[config.mk]
export PLATFORM = asap7
export DESIGN_NAME = alu_sequencer
export DESIGN_NICKNAME = d
export VERILOG_FILES = /design/src/rtl/alu_sequencer.sv
export SDC_FILE = /design/constraint.sdc
export NUM_CORES = 1
export LEC_CHECK = 0
export BUFFER_PORTS_ARGS = -buffer_cell BUFx2_ASAP7_75t_R
export CAP_MARGIN = 20
export CORE_ASPECT_RATIO = 1.75
export CORE_MARGIN = 1
export CORE_UTILIZATION = 45
export CORNER = TC
export CTS_BUF_LIST = BUFx16f_ASAP7_75t_R
export CTS_CLUSTER_DIAMETER = 25
export CTS_CLUSTER_SIZE = 8
export DETAILED_ROUTE_END_ITERATION = 16
export HOLD_SLACK_MARGIN = 3.0
export MAX_ROUTING_LAYER = M5
export PLACE_DENSITY = 0.79
export SLEW_MARGIN = 20
export SYNTH_ARGS = -nofsm -noshare
export SYNTH_HDL_FRONTEND = slang
export SYNTH_SLANG_ARGS = --single-unit
[constraint.sdc]
# times in ps, capacitances in fF
create_clock -name clk -period 285 [get_ports clk]
set_input_delay 14.25 -clock clk [delete_from_list [all_inputs] [get_ports clk]]
set_output_delay 14.25 -clock clk [all_outputs]
set_load 3 [all_outputs]
[src/rtl/alu_sequencer.sv]
// alu_sequencer: issues 12-bit instructions to a combinational 4-bit ALU and writes its results back
// Ports:
//   clk, rst                 clock and asynchronous active-high reset
//   instr_valid/instr_ready  instruction handshake; instr = {opcode, rd, rs1, rs2, 2'b00}, LDI imm = instr[5:2]
//   alu_opcode/op1/op2       registered operands presented to the ALU during EXEC
//   alu_dout/alu_eflags      ALU result and flags {zero, neg, overflow, carry}, captured at writeback
//   flags_q                  architectural flags register
//   done                     one-cycle pulse after writeback
//   err                      sticky illegal-opcode flag
//   rd_sel/rd_data           combinational debug read port into the register file
//   retired                  wrapping count of retired legal instructions
module alu_sequencer #(
   parameter int DW    = 4,
   parameter int NREG  = 4,
   parameter int CNT_W = 8
) (
   input  logic             clk,
   input  logic             rst,
   input  logic             instr_valid,
   input  logic [11:0]      instr,
   output logic             instr_ready,
   output logic [3:0]       alu_opcode,
   output logic [DW-1:0]    alu_op1,
   output logic [DW-1:0]    alu_op2,
   input  logic [DW-1:0]    alu_dout,
   input  logic [3:0]       alu_eflags,
   output logic [3:0]       flags_q,
   output logic             done,
   output logic             err,
   input  logic [1:0]       rd_sel,
   output logic [DW-1:0]    rd_data,
   output logic [CNT_W-1:0] retired
);
   typedef enum logic {IDLE, EXEC} state_t;
   state_t state_q, state_d;
   logic ready_q, ready_d, done_q, done_d, err_q, err_d;
   logic [11:2] instr_q, instr_d;
   logic [3:0] opc_q, opc_d, flags_d, op;
   logic [DW-1:0] op1_q, op1_d, op2_q, op2_d;
   logic [DW-1:0] regs_q [NREG];
   logic [DW-1:0] regs_d [NREG];
   logic [CNT_W-1:0] ret_q, ret_d;
   logic [1:0] rd;
   logic unused;
   // the two low instruction bits carry no information
   assign unused = ^instr[1:0];
   assign op = instr_q[11:8];
   assign rd = instr_q[7:6];
   always_comb begin
      state_d = state_q;
      instr_d = instr_q;
      opc_d   = opc_q;
      op1_d   = op1_q;
      op2_d   = op2_q;
      regs_d  = regs_q;
      flags_d = flags_q;
      done_d  = 1'b0;
      err_d   = err_q;
      ret_d   = ret_q;
      if (state_q == EXEC) begin
         state_d = IDLE;
         opc_d   = '0;
         op1_d   = '0;
         op2_d   = '0;
         done_d  = 1'b1;
         if (op inside {4'd1, 4'd2, 4'd4, 4'd5}) regs_d[rd] = alu_dout;
         if (op == 4'd6) regs_d[rd] = DW'(instr_q[5:2]);
         if (op inside {4'd1, 4'd2, 4'd3}) flags_d = alu_eflags;
         err_d = err_q | (op > 4'd6);
         ret_d = (op > 4'd6) ? ret_q : ret_q + 1'b1;
      end else if (instr_valid && ready_q) begin
         state_d = EXEC;
         instr_d = instr[11:2];
         // only real ALU operations reach the ALU; LDI, NOP and illegal codes present 0
         opc_d   = (instr[11:8] >= 4'd1 && instr[11:8] <= 4'd5) ? instr[11:8] : 4'd0;
         op1_d   = regs_q[instr[5:4]];
         op2_d   = regs_q[instr[3:2]];
      end
      ready_d = (state_d == IDLE);
   end
   always_ff @(posedge clk or posedge rst) begin
      if (rst) begin
         state_q <= IDLE;
         ready_q <= 1'b0;
         instr_q <= '0;
         opc_q   <= '0;
         op1_q   <= '0;
         op2_q   <= '0;
         regs_q  <= '{default: '0};
         flags_q <= '0;
         done_q  <= 1'b0;
         err_q   <= 1'b0;
         ret_q   <= '0;
      end else begin
         state_q <= state_d;
         ready_q <= ready_d;
         instr_q <= instr_d;
         opc_q   <= opc_d;
         op1_q   <= op1_d;
         op2_q   <= op2_d;
         regs_q  <= regs_d;
         flags_q <= flags_d;
         done_q  <= done_d;
         err_q   <= err_d;
         ret_q   <= ret_d;
      end
   end
   assign instr_ready = ready_q;
   assign alu_opcode  = opc_q;
   assign alu_op1     = op1_q;
   assign alu_op2     = op2_q;
   assign done        = done_q;
   assign err         = err_q;
   assign retired     = ret_q;
   assign rd_data     = regs_q[rd_sel];
endmodule
==> flow_metrics.tcl, run 1 <==
set metrics [dict create \
    leakage_nw 34.1 \
    die-area_um2 138 \
    gp_routability_congestion 0.613 \
    fin_skew_ps 2.69 \
    combPwrFrac_pct 38.2 \
    yosys.area.top_type "DFFASRHQNx1" \
    ys_async_sr_fraction_pct 100 \
    worst_skew_pair.late_latency_ps 41 \
    dr.first_iter.drc_count 68 \
    routedWlPerCell_um 1.64 \
    grt_pass1_wl_mm 1.35 \
    tns_ps 0 \
    setup_violations 0 \
    finalCriticalPeriod_ps 261 \
    path_max_fanout 8 \
    grt_pass1_vias 2831 \
    switchingPower_w 0.000323 \
    nets 437 \
    multi_input_area_um2 18.4 \
    grtUsageTotal_pct 9.92 \
    synth_top_cell_area_share_pct 47.5 \
    dp_hpwl_um 657 \
    die_w_um 9.33 \
    ant_nets 0 \
    drive_gt1_share_pct 32.7 \
    cts_made_buffers 5 \
    path_clk_slew_ps 13 \
    die_h_um 14.8 \
    slew_headroom_pct 58.7 \
    end_kind "register" \
    hold_ws_ps 4.57 \
    insertedDiodeCount 0 \
    clock_path_buffers 2 \
    hold_start "alu_dout[1]" \
    fin_crit_sh_pct 91.6 \
    dp_slack_ps 21.2 \
    start_kind "register" \
    netlist_area_um2 42.3 \
    crit_required_ps 307 \
    ir_drop_v 0.00486 \
    clock_sinks 53 \
    fillers 498 \
    report.final.slew_viol_count 0 \
    ys_seq_elements 53 \
    syn_inst 304 \
    pwr-share-clk_pct 22.5 \
    row_count 47 \
    design.core.area_um2 92.5 \
    rrSetupSlack_ps 24 \
    io_buffers 52 \
    critPathKind "register to register" \
    cts_tree "done" \
    syn_avg_cell_area_um2 0.139 \
    regToRegStartpoint "instr_q[9]" \
    wirelength_um 833 \
    pwr_density_cell_nw_per_um2 17500 \
    initial_utilization_pct 45.8 \
    ys_seq_area_share_pct 47.5 \
    worst_slack_ps 23.9 \
    ys.flop_type "DFFASRHQNx1" \
    htree_levels 2 \
    route.detailed.drc 0 \
    first_pass_iters 4 \
    grt_remaining_overflow 0 \
    root_buffer "BUFx16f" \
    hold_violations 0 \
    yosysWarningCount 1 \
    grt_max_degree 31 \
    maxCapViolCount 0 \
    status "finished clean" \
    dr_total_vias 2967 \
    area_growth_pct 24.5 \
    tightest_slew_ps 132 \
    synth_area_leaders "DFFASRHQNx1, OA21x2, NAND2x1, AO21x1, INVx1" \
    hp-class "input pin to register" \
    synth_most_common_cell "DFFASRHQNx1" \
    cp.arrival_ps 284 \
    pwr-share-seq_pct 39.3 \
    final-seq-area_um2 20.1 \
    design.portCount 56 \
    internal-power_w 0.000599 \
    clock.fmax_mhz 3830 \
    viasPerCell 5.85 \
    swShare_pct 35.0 \
    rsz0062_at_grt "no" \
    synth_common_cells "DFFASRHQNx1, INVx1, NAND2x1, OA21x2, AO21x1" \
    ys_types 29 \
    critPathLaunch "instr_q[9]" \
]
## power groups by stage
stage               logic [W]  registers (W)  clock network [W]
finish               0.000352       0.000362           0.000207
floorplan            0.000287       0.000353                  0
detailed placement   0.000350       0.000366                  0
global placement     0.000346       0.000365                  0
CTS                  0.000353       0.000363           0.000209
global route         0.000370       0.000367           0.000215
## what timing repair did
action / 4_1_cts / 5_1_grt
resized for setup: 0 / 0
setup buffers: 0 / 0
endpoints found under the hold margin: 16 / 0
hold buffers: 8 / 0
## layer usage
| layer | GRT usage [%] | vias up | wire [um] |
|---|---|---|---|
| M1 | - | 1161 | - |
| M2 | 14.8 | 1621 | 278 |
| M3 | 17.6 | 156 | 477 |
| M4 | 1.74 | 29 | 53 |
| M5 | 2.42 | 0 | 24 |
| M6 | - | 0 | 0 |
| M7 | - | - | 0 |
## sequential cells by signal (all words and copies together), names as in the netlist
name / flops
done: 1
state_q: 1
flags_q: 4
instr_ready: 1
retired: 8
err: 1
alu_op1: 4
instr_q: 10
alu_op2: 4
alu_opcode: 3
regs_q: 16
## cells by family (layout without fill, tap and decap cells)
group	count (synthesis)	count (layout)	synth area share, %
xor gates and xnor gates	6	6	2.34
AOI/OAI and AO/OA	98	98	24.4
DFF	53	53	47.5
other	2	54	0.207
buffers and inverters	68	125	8.82
and+or+nand+nor	77	77	16.7
## worst paths after layout
path	cells past startpoint	endpoint
worst max-delay path	4	regs_q[0]
worst max register to register	4	regs_q[0]
worst min register to register	1	err
min in group asynchronous	3	flags_q[3]
worst min-delay path	3	regs_q[9]
max in group asynchronous	4	alu_op1[0]
## stage by stage
step / total power, W / instance area (um2) / cells / utilization (%)
2_1_floorplan: 0.000641 / 44.6 / 356 / -
3_3_place_gp: 0.000711 / 50.3 / 491 / 54.4
3_5_place_dp: 0.000716 / 50.3 / 491 / 54.4
4_1_cts: 0.000925 / 52.7 / 507 / 57.0
5_1_grt: 0.000952 / 52.7 / 507 / 57.0
6_report: 0.000922 / 52.7 / 507 / 57.0
## cell usage in the layout (no fill, tap or decap)
cell	synthesis	final
AO22x1	11	11
BUFx3	3	6
INVx3	1	3
OR5x1	5	5
NOR3x1	1	1
OA21x2	31	31
OR4x1	3	3
AOI21x1	12	12
INVx2	1	3
OR4x2	1	1
DFFASRHQNx1	53	53
NOR2x1	16	16
BUFx16f	0	5
XNOR2x1	2	2
AND3x1	2	2
BUFx2	13	60
AND2x2	3	3
INVx1	48	47
NAND2x1	31	31
TIEHIx1	1	53
OR2x2	6	6
BUFx6f	2	1
OAI21x1	2	2
TIELOx1	1	1
AOI211x1	1	1
AND4x1	4	4
AO21x1	29	29
OR3x1	5	5
OA211x2	12	12
XNOR2x2	4	4
## critical path, stage by stage (launching register included)
cell,delay (ps)
DFFASRHQNx1,82
AND3x1,35
OR5x1,75
NAND2x1,24
OA21x2,25
## cell type report
type | count | share of cell area [%]
clock buffers | 5 | 3.04
multi-input cells | 181 | 35.0
flip-flops and latches | 53 | 38.1
inverters | 50 | 4.26
tie cells | 54 | 4.48
clock inverters | 3 | 0.387
repair buffers | 67 | 9.57
well taps | 94 | 5.20
Note: power is estimated with default switching activity, not from simulation.
==> run 2, diff against run 1 <==
Settings changed: HOLD_SLACK_MARGIN 3.0 to unset.
Clock period 285 ps to 340 ps, I/O delays scaled along.
==> flow_metrics.tcl, run 2 (synthesis gave the netlist of run 1 again) <==
set metrics [dict create \
    dp_slack_ps 65.6 \
    drive_gt1_share_pct 32.0 \
    multi_input_area_um2 18.4 \
    final_cells 503 \
    path_max_fanout 8 \
    wl_m4_um 51 \
    crit_required_ps 364 \
    fillers 506 \
    r2r_end "retired[7]" \
    path_clk_slew_ps 13 \
    route.m3.wl_um 488 \
    grtUsageTotal_pct 9.79 \
    end_kind "register" \
    layout_commonest_cell "BUFx2" \
    grt_remaining_overflow 0 \
    grt_pass1_wl_mm 1.32 \
    dr_total_vias 2936 \
    cp.buffers_inverters 0 \
    fin_crit_sh_pct 79.9 \
    critPathTopFamily "simple AND/OR/NAND/NOR gates" \
    design.core.area_um2 92.5 \
    cts_made_buffers 5 \
    fin_skew_ps 2.53 \
    top_register "regs_q" \
    start_kind "register" \
    dp_hpwl_um 646 \
    grt_pass1_vias 2806 \
    ir_drop_v 0.00377 \
    wirelength_um 831 \
    final-seq-area_um2 20.1 \
    wl_m2_um 270 \
    leakage_nw 34.1 \
    clock_sinks 53 \
    gp_routability_congestion 0.607 \
    die-area_um2 138 \
    grt_max_degree 54 \
    most-common-layout-cells "BUFx2, DFFASRHQNx1, TIEHIx1, INVx1" \
    regToRegStartpoint "instr_q[9]" \
    area_growth_pct 24.3 \
    clock.fmax_mhz 3680 \
    top_layer_used "M5" \
    dr.first_iter.drc_count 16 \
    design.portCount 56 \
    nets 433 \
    finalCriticalPeriod_ps 272 \
    report.final.slew_viol_count 0 \
    maxCapViolCount 0 \
    rrSetupSlack_ps 68 \
    rsz0062_at_grt "no" \
    slew_headroom_pct 74.6 \
    routedWlPerCell_um 1.65 \
    status "finished clean" \
    largest_register_ffs 16 \
    worst_skew_pair.late_latency_ps 42 \
    route.detailed.drc 0 \
    tightest_slew_ps 81.2 \
    ant_nets 0 \
    slowest_stage "DFFASRHQNx1" \
    setup_violations 0 \
    hp-class "input pin to asynchronous set/reset pin" \
    initial_utilization_pct 45.8 \
    critPathKind "register to register" \
    io_buffers 52 \
    placedCellCount 485 \
    viasPerCell 5.84 \
    first_pass_iters 4 \
    crit_path_cell_trace "NOR3x1 > OR4x2 > OR5x1 > XNOR2x1" \
    pwr_density_cell_nw_per_um2 14600 \
    reg2regPathDepth 4 \
    row_count 47 \
    hold_violations 0 \
    cp.arrival_ps 296 \
    tns_ps 0 \
    postCtsSetupBuffers 0 \
    worst_slack_ps 68.5 \
    root_buffer "BUFx16f" \
    cts_tree "done" \
    clock_path_buffers 2 \
    die_w_um 9.33 \
    htree_levels 2 \
    insertedDiodeCount 0 \
    max_stage_delay_ps 89 \
    die_h_um 14.8 \
    cts-resized-gates 0 \
]
-- run 2: per-stage QoR --
| step | hold WS [ps] | cell area (um2) | power (W) | utilization [%] |
|---|---|---|---|---|
| floorplan | 23.7 | 44.6 | 0.000537 | - |
| global placement | 42.4 | 49.7 | 0.000590 | 53.8 |
| detailed placement | 43.6 | 49.7 | 0.000595 | 53.8 |
| CTS | 7.70 | 52.1 | 0.000772 | 56.3 |
| global route | 6.01 | 52.6 | 0.000795 | 56.9 |
| finish | 5.34 | 52.6 | 0.000770 | 56.9 |
-- run 2: what timing repair did --
item / in CTS / in global routing
hold buffers: 7 / 1
endpoints found under the hold margin: 7 / 13
endpoints found under the setup margin: 0 / 0
-- run 2: layout make-up --
type	count	area share, %
tie	54	4.49
multi-input combinational	181	35.0
tap	94	5.21
clock inverter	3	0.415
clock buffer	5	3.05
sequential	53	38.2
inverter	50	4.26
timing repair buffer	63	9.42
-- run 2: worst min-delay path: stages --
cell and delay, ps:
BUFx2 15, BUFx2 18, INVx2 27
-- run 2: how the worst max path moves through the flow --
stage                     start    endpoint  slack, ps  cells past startpoint
finish               instr_q[9]  retired[7]         68                      4
global route         instr_q[8]  regs_q[12]         59                      4
CTS                  instr_q[9]  retired[7]         68                      4
detailed placement   instr_q[9]  retired[7]         66                      4
global placement     instr_q[9]  retired[7]         66                      4
floorplan           instr_q[11]  retired[7]         82                      4
-- run 2: routing by layer --
layer | up-vias | global-route usage, %
M7 | - | -
M3 | 155 | 17.9
M2 | 1599 | 13.8
M4 | 29 | 2.01
M5 | 0 | 2.30
M6 | 0 | -
M1 | 1153 | -
-- run 2: where the power goes --
group | leakage (nW) | internal (W) | total, W | switching, W
clock | 2.79 | 0.000105 | 0.000176 | 0.0000705
combinational | 22.1 | 0.000148 | 0.000287 | 0.000139
sequential | 9.29 | 0.000246 | 0.000308 | 0.0000613
total | 34.1 | 0.000499 | 0.000770 | 0.000271
==> run 3, diff against run 2 <==
Settings changed: ABC_AREA set to 1, PLACE_DENSITY 0.79 to 0.78.
Clock period 340 ps to 260 ps, I/O delays scaled along.
==> flow_metrics.tcl, run 3 <==
set metrics [dict create \
    status "finished clean" \
    cp.arrival_ps 274 \
    routedWlPerCell_um 1.54 \
    cts_tree "done" \
    design.portCount 56 \
    ys_seq_elements 53 \
    cts_made_buffers 5 \
    grt_remaining_overflow 0 \
    netlist_area_um2 44.7 \
    ir_drop_v 0.00483 \
    worst_slack_ps 8.10 \
    hold_violations 0 \
    syn_inst 315 \
    die_w_um 9.54 \
    row_count 48 \
    die-area_um2 145 \
    worst_skew_pair.late_latency_ps 41 \
    gp_routability_congestion 0.562 \
    regToRegStartpoint "instr_q[8]" \
    largest_register_ffs 16 \
    path_clk_slew_ps 11 \
    start_kind "register" \
    fin_crit_sh_pct 96.9 \
    hold_start "instr[3]" \
    synth_common_cells "DFFASRHQNx1, INVx1, AO21x1" \
    grt_max_degree 29 \
    pwr_density_cell_nw_per_um2 18900 \
    tns_ps 0 \
    whs_endpoint "instr_q[3]" \
    clock_path_buffers 2 \
    path_max_fanout 11 \
    syn_avg_cell_area_um2 0.142 \
    whs_path_depth 2 \
    initial_utilization_pct 46.0 \
    area_growth_pct 23.7 \
    dr.first_iter.drc_count 49 \
    synth_area_leaders "DFFASRHQNx1, AO21x1, NAND2x1, OAI21x1, OA21x2" \
    ant_nets 0 \
    route.detailed.drc 0 \
    cts-resized-gates 0 \
    yosysWarningCount 1 \
    ys_async_sr_fraction_pct 100 \
    clock_sinks 53 \
    r2r_end "retired[5]" \
    grt_pass1_vias 2936 \
    fin_skew_ps 2.39 \
    grtUsageTotal_pct 9.55 \
    layout_commonest_cell "BUFx2" \
    end_kind "register" \
    first_pass_iters 3 \
    synth_most_common_cell "DFFASRHQNx1" \
    ys_types 31 \
    clock.fmax_mhz 3970 \
    crit_required_ps 282 \
    dp_hpwl_um 670 \
    root_buffer "BUFx16f" \
    drive_gt1_share_pct 28.9 \
    rsz0062_at_grt "no" \
    dp_slack_ps 9.45 \
    dr_total_vias 2924 \
    finalCriticalPeriod_ps 252 \
    hold_ws_ps 5.09 \
    ys.flop_type "DFFASRHQNx1" \
    rrSetupSlack_ps 8 \
    hp-class "input pin to register" \
    viasPerCell 5.53 \
    maxCapViolCount 0 \
    yosys.area.top_type "DFFASRHQNx1" \
    wirelength_um 814 \
    synth_top_cell_area_share_pct 44.9 \
    htree_levels 2 \
    design.core.area_um2 97.3 \
    grt_pass1_wl_mm 1.35 \
    slew_headroom_pct 63.5 \
    leakage_nw 34.9 \
    tightest_slew_ps 117 \
    ys_seq_area_share_pct 44.9 \
    io_buffers 52 \
    insertedDiodeCount 0 \
    critPathKind "register to register" \
    reg2regPathDepth 5 \
    setup_violations 0 \
    die_h_um 15.2 \
    most-common-layout-cells "BUFx2, INVx1, DFFASRHQNx1, TIEHIx1, AO21x1" \
    nets 457 \
    fillers 521 \
    top_register "regs_q" \
    report.final.slew_viol_count 0 \
]
[run 3: cell types whose count changed after synthesis, sizes merged, moves of 9 or more]
| cell | change |
|---|---|
| OAI21 | +22 |
| AO21 | +13 |
| OA211 | -12 |
| AO22 | -11 |
| NOR2 | +10 |
| AOI21 | -9 |
| NAND2 | +9 |
[run 3: how the worst max path moves through the flow]
stage,from,end,slack [ps]
final,instr_q[8],retired[5],8
after global placement,instr_q[8],retired[5],16
after detailed placement,instr_q[8],retired[5],9
after CTS,instr_q[8],retired[5],7
after global routing,instr_q[8],retired[5],2
after floorplan,instr_q[8],regs_q[0],30
[run 3: critical path: stages, from the launching register on]
cell         delay, ps
DFFASRHQNx1         76
NOR2x2              26
AO21x2              37
NOR2x2              39
NAND2x1             18
XOR2x2              36
[run 3: report_power, final]
part | leakage, nW | switching (W) | internal (W)
Sequential | 9.01 | 0.0000855 | 0.000330
Combinational | 23.3 | 0.000235 | 0.000176
Clock | 2.63 | 0.0000850 | 0.000135
[run 3: cells by family after synthesis]
group                     after synthesis  share of synthesized area (%)
other                                   2                          0.196
xor gates and xnor gates                6                           2.25
and+or+nand+nor                        79                           18.7
AOI/OAI and AO/OA                     106                           24.7
DFF                                    53                           44.9
buffers and inverters                  69                           9.26
[run 3: repair_timing]
item / 4_1_cts / 5_1_grt
setup buffers: 0 / 0
endpoints found under the setup margin: 0 / 0
hold buffers: 11 / 0
endpoints found under the hold margin: 33 / 0
[run 3: area by class of cell]
cell class                 instances  area, um2  share of cell area, %
tie                               54       2.36                   4.27
tap                               96       2.80                   5.06
multi-input combinational        191       20.4                   36.9
sequential                        53       20.1                   36.3
timing repair buffer              69       5.23                   9.46
clock buffer                       5       1.60                   2.90
clock inverter                     3      0.131                  0.237
inverter                          58       2.70                   4.87
[run 3: metal layers]
metal	global-route usage (%)	routed length, um	up-vias
M7	-	0	-
M6	-	0	0
M5	2.48	32	0
M4	1.67	49	39
M3	17.8	483	106
M2	13.0	248	1604
M1	-	-	1175
[run 3: per-stage QoR]
| step | power [W] | std cells | instance area [um2] | utilization (%) |
|---|---|---|---|---|
| after floorplan | 0.000746 | 367 | 47.0 | - |
| after detailed placement | 0.000829 | 510 | 52.8 | 54.3 |
| after global routing | 0.00108 | 529 | 55.3 | 56.9 |
| final | 0.00105 | 529 | 55.3 | 56.9 |
| after global placement | 0.000820 | 510 | 52.8 | 54.3 |
| after CTS | 0.00105 | 529 | 55.3 | 56.9 |
